--- src/rtl/exec_cc_unit.sv ---
// Y86 execute-stage tail: condition-code register, branch/cmov condition
// evaluation, cmov destination cancel and the E->M pipeline register.
module exec_cc_unit #(
    parameter int         W        = 64,
    parameter logic [2:0] CC_RESET = 3'b100,
    parameter logic [3:0] RNONE    = 4'hF
) (
    input  logic         clk,
    input  logic         reset,
    input  logic [3:0]   E_icode,
    input  logic [3:0]   E_ifun,
    input  logic [W-1:0] alu_valE,
    input  logic [2:0]   alu_cc,
    input  logic [W-1:0] E_valA,
    input  logic [3:0]   E_dstE,
    input  logic [3:0]   E_dstM,
    input  logic         m_stat_bad,
    input  logic         W_stat_bad,
    input  logic         M_stall,
    input  logic         M_bubble,
    output logic         e_cnd,
    output logic [3:0]   e_dstE,
    output logic [2:0]   cc_q,
    output logic [3:0]   M_icode,
    output logic         M_cnd,
    output logic [W-1:0] M_valE,
    output logic [W-1:0] M_valA,
    output logic [3:0]   M_dstE,
    output logic [3:0]   M_dstM
);

    localparam logic [3:0] I_NOP    = 4'h1;
    localparam logic [3:0] I_RRMOVQ = 4'h2;
    localparam logic [3:0] I_OPQ    = 4'h6;
    localparam logic [3:0] I_JXX    = 4'h7;

    typedef enum logic [3:0] {
        C_YES = 4'h0,
        C_LE  = 4'h1,
        C_L   = 4'h2,
        C_E   = 4'h3,
        C_NE  = 4'h4,
        C_GE  = 4'h5,
        C_G   = 4'h6
    } cond_e;

    logic set_cc;
    logic zf, sf, of;
    logic cond;

    // An exception already further down the pipe must not let a younger OPq
    // change architectural flags.
    assign set_cc = (E_icode == I_OPQ) && !m_stat_bad && !W_stat_bad;

    // NOTE: sequential state uses non-blocking assignments so every register
    // samples pre-edge values regardless of block ordering.
    always_ff @(posedge clk or posedge reset) begin
        if (reset) begin
            cc_q <= CC_RESET;
        end else if (set_cc) begin
            cc_q <= alu_cc;
        end
    end

    assign zf = cc_q[2];
    assign sf = cc_q[1];
    assign of = cc_q[0];

    // NOTE: the default assignment ahead of the case keeps reserved ifun
    // codes from leaving cond unassigned, which would infer a latch.
    always_comb begin
        cond = 1'b0;
        case (E_ifun)
            C_YES:   cond = 1'b1;
            C_LE:    cond = (sf ^ of) | zf;
            C_L:     cond = sf ^ of;
            C_E:     cond = zf;
            C_NE:    cond = !zf;
            C_GE:    cond = !(sf ^ of);
            C_G:     cond = !(sf ^ of) && !zf;
            default: cond = 1'b0;
        endcase
    end

    assign e_cnd  = ((E_icode == I_RRMOVQ) || (E_icode == I_JXX)) ? cond : 1'b0;
    assign e_dstE = ((E_icode == I_RRMOVQ) && !e_cnd) ? RNONE : E_dstE;

    // Bubble outranks stall so a stalled, squashed slot still becomes a NOP.
    always_ff @(posedge clk or posedge reset) begin
        if (reset) begin
            M_icode <= I_NOP;
            M_cnd   <= 1'b0;
            M_valE  <= '0;
            M_valA  <= '0;
            M_dstE  <= RNONE;
            M_dstM  <= RNONE;
        end else if (M_bubble) begin
            M_icode <= I_NOP;
            M_cnd   <= 1'b0;
            M_valE  <= '0;
            M_valA  <= '0;
            M_dstE  <= RNONE;
            M_dstM  <= RNONE;
        end else if (!M_stall) begin
            M_icode <= E_icode;
            M_cnd   <= e_cnd;
            M_valE  <= alu_valE;
            M_valA  <= E_valA;
            M_dstE  <= e_dstE;
            M_dstM  <= E_dstM;
        end
    end

endmodule

--- config.mk ---
export PLATFORM = asap7
export DESIGN_NAME = exec_cc_unit
export DESIGN_NICKNAME = d
export VERILOG_FILES = /design/src/rtl/exec_cc_unit.sv
export SDC_FILE = /design/constraint.sdc
export NUM_CORES = 1
export LEC_CHECK = 0
export ABC_CLOCK_PERIOD_IN_PS = 560
export BUFFER_PORTS_ARGS = -buffer_cell BUFx2_ASAP7_75t_R
export CORE_AREA = 2 2 20.3 20.5
export CORNER = TC
export DETAILED_ROUTE_END_ITERATION = 12
export DIE_AREA = 0 0 22.3 22.5
export HOLD_SLACK_MARGIN = 8.0
export RECOVER_POWER = 50
export SYNTH_ARGS = -nofsm -noshare
export SYNTH_HDL_FRONTEND = slang
export SYNTH_SLANG_ARGS = --single-unit
export TNS_END_PERCENT = 10
--- constraint.sdc ---
# times in ps, capacitances in fF
create_clock -name clk -period 560 [get_ports clk]
set_input_delay 28 -clock clk [delete_from_list [all_inputs] [get_ports clk]]
set_output_delay 28 -clock clk [all_outputs]
set_load 1 [all_outputs]
# Yosys cells after proc, flatten, opt, wreduce, memory -nomap -nowiden
# Index checks and enable logic that the tools add are counted.
[classes]
eq_ne = 10
muxes = 15
bitwise_logic = 2
n_reduce_logical = 11
[op_table]
columns = ["op", "n"]
rows = [
  ["$mux 64", 4],
  ["$mux 4", 7],
  ["$eq 4x3->1 const B", 5],
  ["$eq 4x2->1 const B", 3],
  ["$pmux 1 s7", 1],
  ["$logic_not 1->1", 5],
  ["$eq 4x1->1 const B", 1],
  ["$logic_and 1x1->1", 4],
  ["$logic_not 4->1", 1],
  ["$mux 1", 3],
  ["$ne 2x1->1 const B", 1],
  ["$logic_or 1x1->1", 1],
  ["$or 1x1->1", 1],
  ["$xor 1x1->1", 1],
]
[totals]
ff_bits = 144
in_bits = 153
elab_cells = 45

# Longest topological paths before layout
# Gate-level depths: netlist of the first run.
[logic_depth]
depth_word = 10
depth_mapped = 6
ltp_nobuf = 5

# Worst setup path after synthesis of the first run
# Ideal clock, no wire load.
[synth_timing]
path_kind = "reg2out"
from = "register cc_q[0]"
to = "output e_dstE[0]"
arrival_ps = 227.2
setup_slack_ps = 304.8
path_stages_with_launch = 7
n_path_buf = 1
cell_sequence = "DFFASRHQNx1 XOR2x2 OA31x2 AO221x1 OR2x2 BUFx6f AO21x2"
[synth_via]
elab_chain_cells = 8
[synth_lines]
columns = ["item", "line_no", "source"]
rows = [
  ["from (decl)", "23", "output logic [2:0] cc_q,"],
  ["from (signal assigned)", "61", "cc_q <= alu_cc;"],
  ["$xor 1x1->1 *", "-", ""],
  ["$logic_not 1->1", "79, 80", ""],
  ["$logic_and 1x1->1", "80", "C_G: cond = !(sf ^ of) && !zf;"],
  ["$pmux 1 s7 *", "73", "case (E_ifun)"],
  ["$mux 1 *", "85", "assign e_cnd = ((E_icode == I_RRMOVQ) || (E_icode == I_JXX)) ? cond : 1'b0;"],
  ["$logic_not 1->1 *", "86", "assign e_dstE = ((E_icode == I_RRMOVQ) && !e_cnd) ? RNONE : E_dstE;"],
  ["$logic_and 1x1->1 *", "86", ""],
  ["$mux 4 *", "86", ""],
  ["to (decl)", "22", "output logic [3:0] e_dstE,"],
]
# Every way passes the cells marked *; elsewhere a longest branch is shown, timed or not.

# Worst setup path after layout of the first run
[layout_timing]
from = "input M_stall"
to = "register M_valA[43]"
[layout_via]
elab_chain_cells = 1
[layout_lines]
columns = ["item", "line_no", "source"]
rows = [
  ["from (decl)", "19", "input logic M_stall,"],
  ["$ne 2x1->1 (no source line)", "-", ""],
  ["to (signal assigned)", "108", "M_valA <= E_valA;"],
  ["to (decl)", "27", "output logic [W-1:0] M_valA,"],
]
# Every way passes these cells.
# A chain may end at the register's enable or synchronous reset.

==> metrics.txt, run 1 <==
most common cell after layout, fill and taps aside BUFx2; WL/cell around 1.9 um; Finished Cell Area around 180 sq um; min-delay worst type in -> reg; Synth area leaders DFFASRHQNx1, NAND2x1, AOI21x1; post-synthesis sequential area ratio 50.19%; Area Growth Syn to Fin 62.26%; clock root buffer BUFx4; clock-pin slew on the worst setup and hold paths 16 ps; grt total ovfl 0; CTS-repair resized insts 0; Worst Clk Skew 5.281 ps; chip width 22.30 um; Slew @ Worst Pin 354.7 ps; Leakage around 130 nW; f_max 2110 MHz; Synth Register Bits 144; Max Cap Violations 0; vias in the first global route 8935; RePlAce Congestion 0.5572; crit path time final 474.0 ps; # IOs slightly above 300; Post-Syn Area 108.8 sq um; Yosys warning count 1; first drt pass iteration count 3; area leader, netlist DFFASRHQNx1; total CTS buffers 17; # nets final 1820; Synth Instances just under 800; port buffer count 301; die area 501.8 sq um; first-pass GRT wire length 4929 um; slew margin rel. -10.85%; fin crit share 84.64%; H-tree depth 4; Die Span Y 22.50 um; number of diodes 0; number of DRC markers in iteration 0 142; Final Hold Vio Count 0; Yosys top cell area share 50.19%; hold buffer count at cts about 270; Initial Utilization 33.04%; final setup fails 0; Cell Rows 67; outcome finished with violations; Final Util about 54%; post-synth cell types 21; Cell Pwr Density ~4100 nW/um^2; CTS tree built; Startpoint Class input port; Cell Area, Placed between 100 and 150 sq um; total track usage 7.768%; vias per cell 5.672; Final TNS setup 0 ps; max-slew violations 33; data arrival time of the worst path 530 ps; Post-DRT Antenna Nets 0; commonest non-fill, non-tap cells in the layout BUFx2, NAND2x1, INVx1, DFFASRHQNx1, TIEHIx1; layout cell share with drive strength beyond 1 48.66%; maximum VDD drop around 2.2 mV; Setup crit end kind register; Setup Buffers After CTS 0; DRT Wirelength 3381 um; hpwl dp 2247 um; Post-route DRC 0; RSZ-0062 raised after global routing no; total power between 0.7 and 0.8 mW; Clk Latency, worst-skew pair 85 ps; largest net degree at the start of global routing 82; Sink Count 144; CP required 616 ps; worst-path fanout max ~70; routed vias 10280; syn avg cell area 0.1368 sq um; clock buffer depth 2; Core Area 329.2 sq um; failing checks max-slew violations; crit path kind in -> reg
## logic make-up after synthesis
kind of cell           count (synthesis)  share of synthesized area, %
AND/OR/NAND/NOR                      294                         23.68
buffers and inverters                198                         9.344
AO/OA/AOI/OAI                        156                         16.44
flip-flops                           144                         50.19
XOR/XNOR                               2                        0.3084
other                                  1                       0.04022
## registers in the layout, indices dropped and copies added, names as in the netlist
register / count
M_cnd: 1
M_dstE: 4
M_dstM: 4
M_icode: 4
M_valA: 64
M_valE: 64
cc_q: 3
## per-stage QoR
step                      hold slack [ps]  cells  worst slack (ps)
after floorplan                     34.55    938             249.3
after global placement              52.44   1332             242.8
after detailed placement            53.42   1332             239.8
after CTS                          -37.71   1636             184.8
after global routing                8.182   1813             102.8
final                               12.70   1813             86.04
## worst max-delay path, cell delays in order
cell and delay [ps]:
BUFx5 40, INVx1 194, BUFx24 81, NAND2x1 21, BUFx2 30, AOI21x1 12
## cell type report
cell class | instances | area, sq um
Tap cell | 134 | 3.907
Inverter | 150 | 6.605
Tie cell | 144 | 6.299
Sequential cell | 144 | 54.59
Multi-Input combinational cell | 452 | 43.96
Clock inverter | 7 | 0.5540
Timing Repair Buffer | 758 | 55.87
Fill cell | 1753 | 152.7
Clock buffer | 24 | 4.680
## synthesized netlist by cell type
library cell and count:
INVx1 150, OR2x2 7, BUFx6f 1, XOR2x1 1, BUFx3 2, AO21x1 7, DFFASRHQNx1 144, AO21x2 4
TIEHIx1 1, OA21x2 13, XOR2x2 1, BUFx2 45, OR4x1 2, OR3x1 10, OA31x2 1, NAND2x1 269
AND2x2 1, AOI21x1 130, NOR2x1 4, AND3x1 1, AO221x1 1
## per-layer routing
| layer | global-route usage, % | routed length, um |
|---|---|---|
| M2 | 16.81 | 1211 |
| M3 | 13.63 | 1495 |
| M7 | 0 | 0 |
| M4 | 5.588 | 526 |
| M5 | 2.469 | 148 |
| M6 | 0 | 0 |
## power breakdown
part	internal (mW)	total (mW)	switching (mW)
clock	0.176	0.299	0.123
combinational	0.0976	0.197	0.0989
sequential	0.224	0.230	0.00616
total	0.497	0.725	0.228
## final timing paths
path	startpoint	to	slack [ps]	cells past startpoint
worst max-delay path	M_stall	M_valA[43]	86	6
worst min-delay path	M_bubble	M_valE[58]	13	2
worst max register to register	cc_q[1]	M_cnd	290	7
worst min register to register	M_valA[61]	M_valA[61]	74	3
max in group asynchronous	reset	M_valA[16]	328	5
min in group asynchronous	reset	M_valA[3]	14	4
Note: power is estimated with default switching activity, not from simulation.
==> run 2: changes to the inputs <==
--- a/config.mk
+++ b/config.mk
@@ -5,7 +5,7 @@
 export SDC_FILE = /design/constraint.sdc
 export NUM_CORES = 1
 export LEC_CHECK = 0
-export ABC_CLOCK_PERIOD_IN_PS = 560
+export ABC_CLOCK_PERIOD_IN_PS = 400
 export BUFFER_PORTS_ARGS = -buffer_cell BUFx2_ASAP7_75t_R
 export CORE_AREA = 2 2 20.3 20.5
 export CORNER = TC
==> constraint.sdc (replaced) <==
# times in ps, capacitances in fF
create_clock -name clk -period 400 [get_ports clk]
set_input_delay 20 -clock clk [delete_from_list [all_inputs] [get_ports clk]]
set_output_delay 20 -clock clk [all_outputs]
set_load 1 [all_outputs]
==> run 2 against run 1 <==
The run still ends with max-slew violations unresolved. Sequential share of layout area down 1.6 points. Clock power increased by 40%. Cell area up 5.4%. Total power rose by 43%. Core utilization rose by 2.9 points. Die area unchanged. Routed wire length grew 4.5%. Cell count grew 6.9%. Critical endpoint is now M_cnd. Largest power group unchanged.
==> metrics.txt, run 2 (synthesized netlist as in run 1, its figures left out) <==
Final TNS setup 0 ps (unchanged); Slew @ Worst Pin 378.9 ps (+24.18 ps); clock root buffer BUFx4; Setup crit end kind register; Clk Latency, worst-skew pair 85 ps (about the same); total track usage 7.791% (+0.022 points); worst hold path depth 6 (+4); routed vias 10770 (+4.7%); FF/Latch Area 54.59 sq um (unchanged); fin crit share a little over 90%; outcome finished with violations; Startpoint Class input port; RSZ-0062 raised after global routing no; H-tree depth 4 (unchanged); failing checks max-slew violations; Routed M4 length 545 um (+3.6%); crit path buf inv count 4 (unchanged); data arrival time of the worst path 443 ps (-86 ps); hold buffer count at cts 277 (+1.5%); Leakage 142.3 nW (+9.9%); clock buffer depth 2 (unchanged); f_max 2696 MHz; CP Depth 5 (-1); vias per cell 5.552 (-2.1%); slew margin rel. -18.40% (-7.6 points); # IOs 302 (unchanged); FF-to-FF End M_cnd; Worst Clk Skew 4.558 ps (-0.7240 ps); CP top delay family buffers and inverters; Area Growth Syn to Fin 70.99%; vias in the first global route 8889 (-0.51%); most common cell after layout, fill and taps aside BUFx2; commonest non-fill, non-tap cells in the layout BUFx2, NAND2x1, INVx1, DFFASRHQNx1, TIEHIx1; largest net degree at the start of global routing 142 (+73%); port buffer count 301 (unchanged); Hold Path End M_icode[1]; Initial Utilization 33.04% (unchanged); R2R depth 7 (unchanged); Fill cells 1717 (-2.1%); Final Hold Vio Count 0 (unchanged); Die Span Y 22.50 um (unchanged); RePlAce Congestion 0.5529 (-0.77%); CP most frequent cell BUFx2; total CTS buffers 17 (unchanged); crit path cell chain BUFx2, BUFx2, BUFx2, AOI21x1, BUFx2; die area 501.8 sq um (unchanged); multi-input combinational cell area 43.96 sq um (unchanged); Setup Buffers After CTS 0 (unchanged); DRT Wirelength 3534 um (+4.5%); Worst path slowest cell BUFx2; Core Area 329.2 sq um (unchanged); number of diodes 0 (unchanged); crit path kind in -> reg; hpwl dp 2210 um (-1.7%); worst reg2reg path startpoint cc_q[0]; M3 routed wirelength 1566 um (+4.7%); maximum VDD drop 2.728 mV (+23%); Max Cap Violations 0 (unchanged); CTS tree built; Post-DRT Antenna Nets 0 (unchanged); WL/cell 1.823 um (-2.3%); Post-route DRC 0 (unchanged); clock-pin slew on the worst setup and hold paths 15 ps (about the same); Sink Count 144 (unchanged); Cell Rows 67 (unchanged); worst-path fanout max 63 (-11%); first drt pass iteration count 4 (+1); min-delay src E_icode[1]; CTS-repair resized insts 0 (unchanged); layout cell share with drive strength beyond 1 52.24% (+3.6 points); M2 wire length 1262 um (+4.2%); first-pass GRT wire length 4943 um (+0.28%); reg-to-reg slack, setup 123 ps (-167 ps); # nets final 1945 (+6.9%); chip width 22.30 um (unchanged); min-delay worst type in -> reg; Largest regs M_valA x64, M_valE x64; max-slew violations 64 (+94%); CP required 472 ps (-143 ps); grt total ovfl 0 (unchanged); Final Util 56.49% (+2.9 points); number of DRC markers in iteration 0 185 (+30%); Cell Pwr Density 5589 nW/um^2 (+36%); Worst path max stage delay 163 ps (-31 ps); crit path time final between 300 and 400 ps; final setup fails 0 (unchanged)
## run 2: cell types whose count changed in the layout (fill, tap and decap cells not counted), sizes merged
cell | before | now
BUF | 782 | 908
## run 2: cell type report
class | count | share of cell area (%)
Tap cell | 134 | 2.101
Clock buffer | 25 | 2.540
Multi-Input combinational cell | 452 | 23.64
Timing Repair Buffer | 883 | 35.13
Inverter | 150 | 3.552
Clock inverter | 7 | 0.2979
Tie cell | 144 | 3.387
Sequential cell | 144 | 29.36
## run 2: worst max-delay path by stage
stage	slack (ps)	end	startpoint
finish	29	M_cnd	M_bubble
global route	15	M_valA[58]	M_bubble
CTS	35	e_dstE[3]	cc_q[0]
detailed placement	131	e_dstE[2]	cc_q[0]
global placement	132	e_dstE[2]	cc_q[0]
floorplan	97	M_dstE[0]	reset
## run 2: metal layers
layer	GRT usage, %	share of wire [%]	vias to the layer above
M5	2.746	4.5	0
M4	5.664	15	146
M7	0	0	-
M6	0	0	0
M1	-	-	4219
M3	13.44	44	700
M2	16.83	36	5700
## run 2: metrics by stage
stage / area (sq um) / setup slack [ps] / total power, mW / cells / hold slack [ps]
global route: 186.0 / 14.79 / 1.078 / 1939 / 10.10
global placement: 138.8 / 132.4 / 0.5261 / 1333 / 44.59
floorplan: 115.0 / 97.30 / 0.4531 / 938 / 26.55
finish: 186.0 / 29.14 / 1.039 / 1939 / 15.20
detailed placement: 138.8 / 130.8 / 0.5268 / 1333 / 44.89
CTS: 164.3 / 34.79 / 0.9944 / 1642 / -46.31
## run 2: report_power, final
| part | total (mW) | switching, mW | internal [mW] |
|---|---|---|---|
| Combinational | 0.298 | 0.145 | 0.153 |
| Clock | 0.419 | 0.173 | 0.246 |
| Sequential | 0.322 | 0.00877 | 0.313 |
| Total | 1.04 | 0.327 | 0.712 |
## run 2: worst register-to-register path: stages (launching register included)
cell         delay (ps)
DFFASRHQNx1          71
XOR2x2               41
OA31x2               25
AO221x1              33
OR3x1                30
BUFx2                20
AOI21x1              11
BUFx2                26
==> run 3: changes to the inputs <==
--- a/config.mk
+++ b/config.mk
@@ -12,7 +12,9 @@
 export DETAILED_ROUTE_END_ITERATION = 12
 export DIE_AREA = 0 0 22.3 22.5
 export HOLD_SLACK_MARGIN = 8.0
+export PLACE_DENSITY = 0.68
 export RECOVER_POWER = 50
+export REMOVE_ABC_BUFFERS = 1
 export SYNTH_ARGS = -nofsm -noshare
 export SYNTH_HDL_FRONTEND = slang
 export SYNTH_SLANG_ARGS = --single-unit
==> run 3 against run 2 <==
The flow still finishes with violations (max-slew violations). Flip-flop and latch count unchanged. Sequential power barely moved. Non-clock buffer count is 9 higher. Fmax is 2.7% lower. First-iteration DRC count down 34%. Register-to-register slack about the same. Critical path depth is 1 higher. Critical path type unchanged. Largest power group unchanged. Highest routed layer unchanged.
==> metrics.txt, run 3 (synthesized netlist as in run 1, its figures left out) <==
die area 501.8 sq um (unchanged); routed vias 10980 (+2.0%); clock buffer depth 2 (unchanged); clock-pin slew on the worst setup and hold paths 15 ps (about the same); Final Hold Vio Count 0 (unchanged); # nets final 1954 (+0.46%); final setup fails 0 (unchanged); vias in the first global route 9224 (+3.8%); crit path time final 381.1 ps (+10.26 ps); crit path buf inv count 3 (-1); Die Span Y 22.50 um (unchanged); crit path cell chain BUFx2, BUFx2, BUFx3, OR3x1, OA21x2, OA21x2; number of DRC markers in iteration 0 122 (-34%); clock root buffer BUFx4; total power 1.055 mW (+1.5%); maximum VDD drop 2.660 mV (-2.5%); Startpoint Class input port; fin crit share 95.28% (+2.6 points); H-tree depth 4 (unchanged); number of diodes 0 (unchanged); R2R depth 7 (unchanged); Worst Clk Skew 5.032 ps (+0.4742 ps); data arrival time of the worst path 443 ps (about the same); CTS tree built; M2 wire length 1161 um (-8.0%); Routed M4 length 477 um (-12%); Post-route DRC 0 (unchanged); reg-to-reg slack, setup 124 ps (about the same); Worst path max stage delay 116 ps (-47 ps); Sink Count 144 (unchanged); chip width 22.30 um (unchanged); Post-DRT Antenna Nets 0 (unchanged); CP top delay family buffers and inverters; Worst path slowest cell BUFx3; Setup Buffers After CTS 0 (unchanged); Leakage 142.8 nW (+0.37%); layout cell share with drive strength beyond 1 52.45% (+0.21 points); FF-to-FF End M_cnd; # IOs 302 (unchanged); Area Growth Syn to Fin 71.47%; f_max 2624 MHz (-2.7%); Hold Path End M_dstE[0]; Hold Slack 17.69 ps (+2.494 ps); Cell Area, Placed 139.6 sq um (+0.53%); crit path kind in -> reg; Setup crit end kind register; Largest regs M_valA x64, M_valE x64; RSZ-0062 raised after global routing no; worst-path fanout max 73 (+16%); grt total ovfl 0 (unchanged); most common cell after layout, fill and taps aside BUFx2; WL/cell 1.871 um (+2.6%); port buffer count 301 (unchanged); min-delay src E_ifun[1]; first-pass GRT wire length 5022 um (+1.6%); Finished Cell Area 186.5 sq um (+0.28%); worst reg2reg path startpoint cc_q[0]; Initial Utilization 33.04% (unchanged); total CTS buffers 17 (unchanged); worst hold path depth 4 (-2); first drt pass iteration count 4 (unchanged); CP required 462 ps (-11 ps); largest net degree at the start of global routing 74 (-48%); vias per cell 5.639 (+1.6%); min-delay worst type in -> reg; max-slew violations 87 (+36%); slew margin rel. -21.15% (-2.7 points); Cell Pwr Density 5656 nW/um^2 (+1.2%); outcome finished with violations; hpwl dp 2246 um (+1.6%); commonest non-fill, non-tap cells in the layout BUFx2, NAND2x1, INVx1, DFFASRHQNx1, TIEHIx1; total track usage 7.883% (+0.093 points); Clk Latency, worst-skew pair 86 ps (about the same); M3 routed wirelength 1825 um (+17%); RePlAce Congestion 0.5585 (+1.0%); failing checks max-slew violations; Cell Rows 67 (unchanged); Core Area 329.2 sq um (unchanged); Slew @ Worst Pin 387.7 ps (+8.787 ps); DRT Wirelength 3642 um (+3.1%); Max Cap Violations 0 (unchanged)
## run 3: metal layers
layer	global-route usage (%)	part of all wire, %	vias up
M4	4.658	13	170
M6	0	0	0
M1	-	-	4236
M3	15.22	50	764
M5	3.127	4.9	0
M7	0	0	-
M2	15.78	32	5810
## run 3: layout make-up
class / instances / area, sq um
Fill cell: 1555 / 142.7
Timing Repair Buffer: 892 / 65.68
Sequential cell: 144 / 54.59
Multi-Input combinational cell: 452 / 43.96
Inverter: 150 / 6.605
Tie cell: 144 / 6.299
Clock buffer: 26 / 4.986
Tap cell: 134 / 3.907
Clock inverter: 5 / 0.4520
## run 3: power by group
| part | internal, mW | total, mW | switching [mW] |
|---|---|---|---|
| Sequential | 0.313 | 0.322 | 0.00881 |
| Clock | 0.260 | 0.434 | 0.174 |
| Combinational | 0.151 | 0.298 | 0.147 |
| Total | 0.725 | 1.05 | 0.330 |
## run 3: worst register-to-register path, stage by stage (launching register included)
cell         delay (ps)
DFFASRHQNx1          71
XOR2x2               41
OA31x2               25
AO221x1              33
OR3x1                30
BUFx2                22
AOI21x1              11
BUFx2                23
## run 3: how the worst max path moves through the flow
stage	from	end	slack, ps	cells past startpoint
floorplan	M_stall	M_dstE[0]	-292	4
global placement	M_stall	M_dstE[2]	129	5
detailed placement	M_stall	M_dstE[3]	128	5
CTS	cc_q[0]	e_dstE[1]	36	6
global route	cc_q[0]	e_dstE[3]	21	6
finish	M_stall	M_dstE[2]	19	6
## run 3: stage by stage
stage	setup slack, ps	setup TNS (ps)	utilization (%)	instances
after floorplan	-291.9	-35199	-	890
after global placement	128.7	0	42.39	1342
after detailed placement	127.8	0	42.39	1342
after CTS	36.03	0	50.18	1650
after global routing	21.22	0	56.65	1947
final	18.88	0	56.65	1947
## run 3: repair_timing
action,in CTS,in global routing
resized for setup,0,0
hold endpoints to repair,198,137
hold buffers,277,297
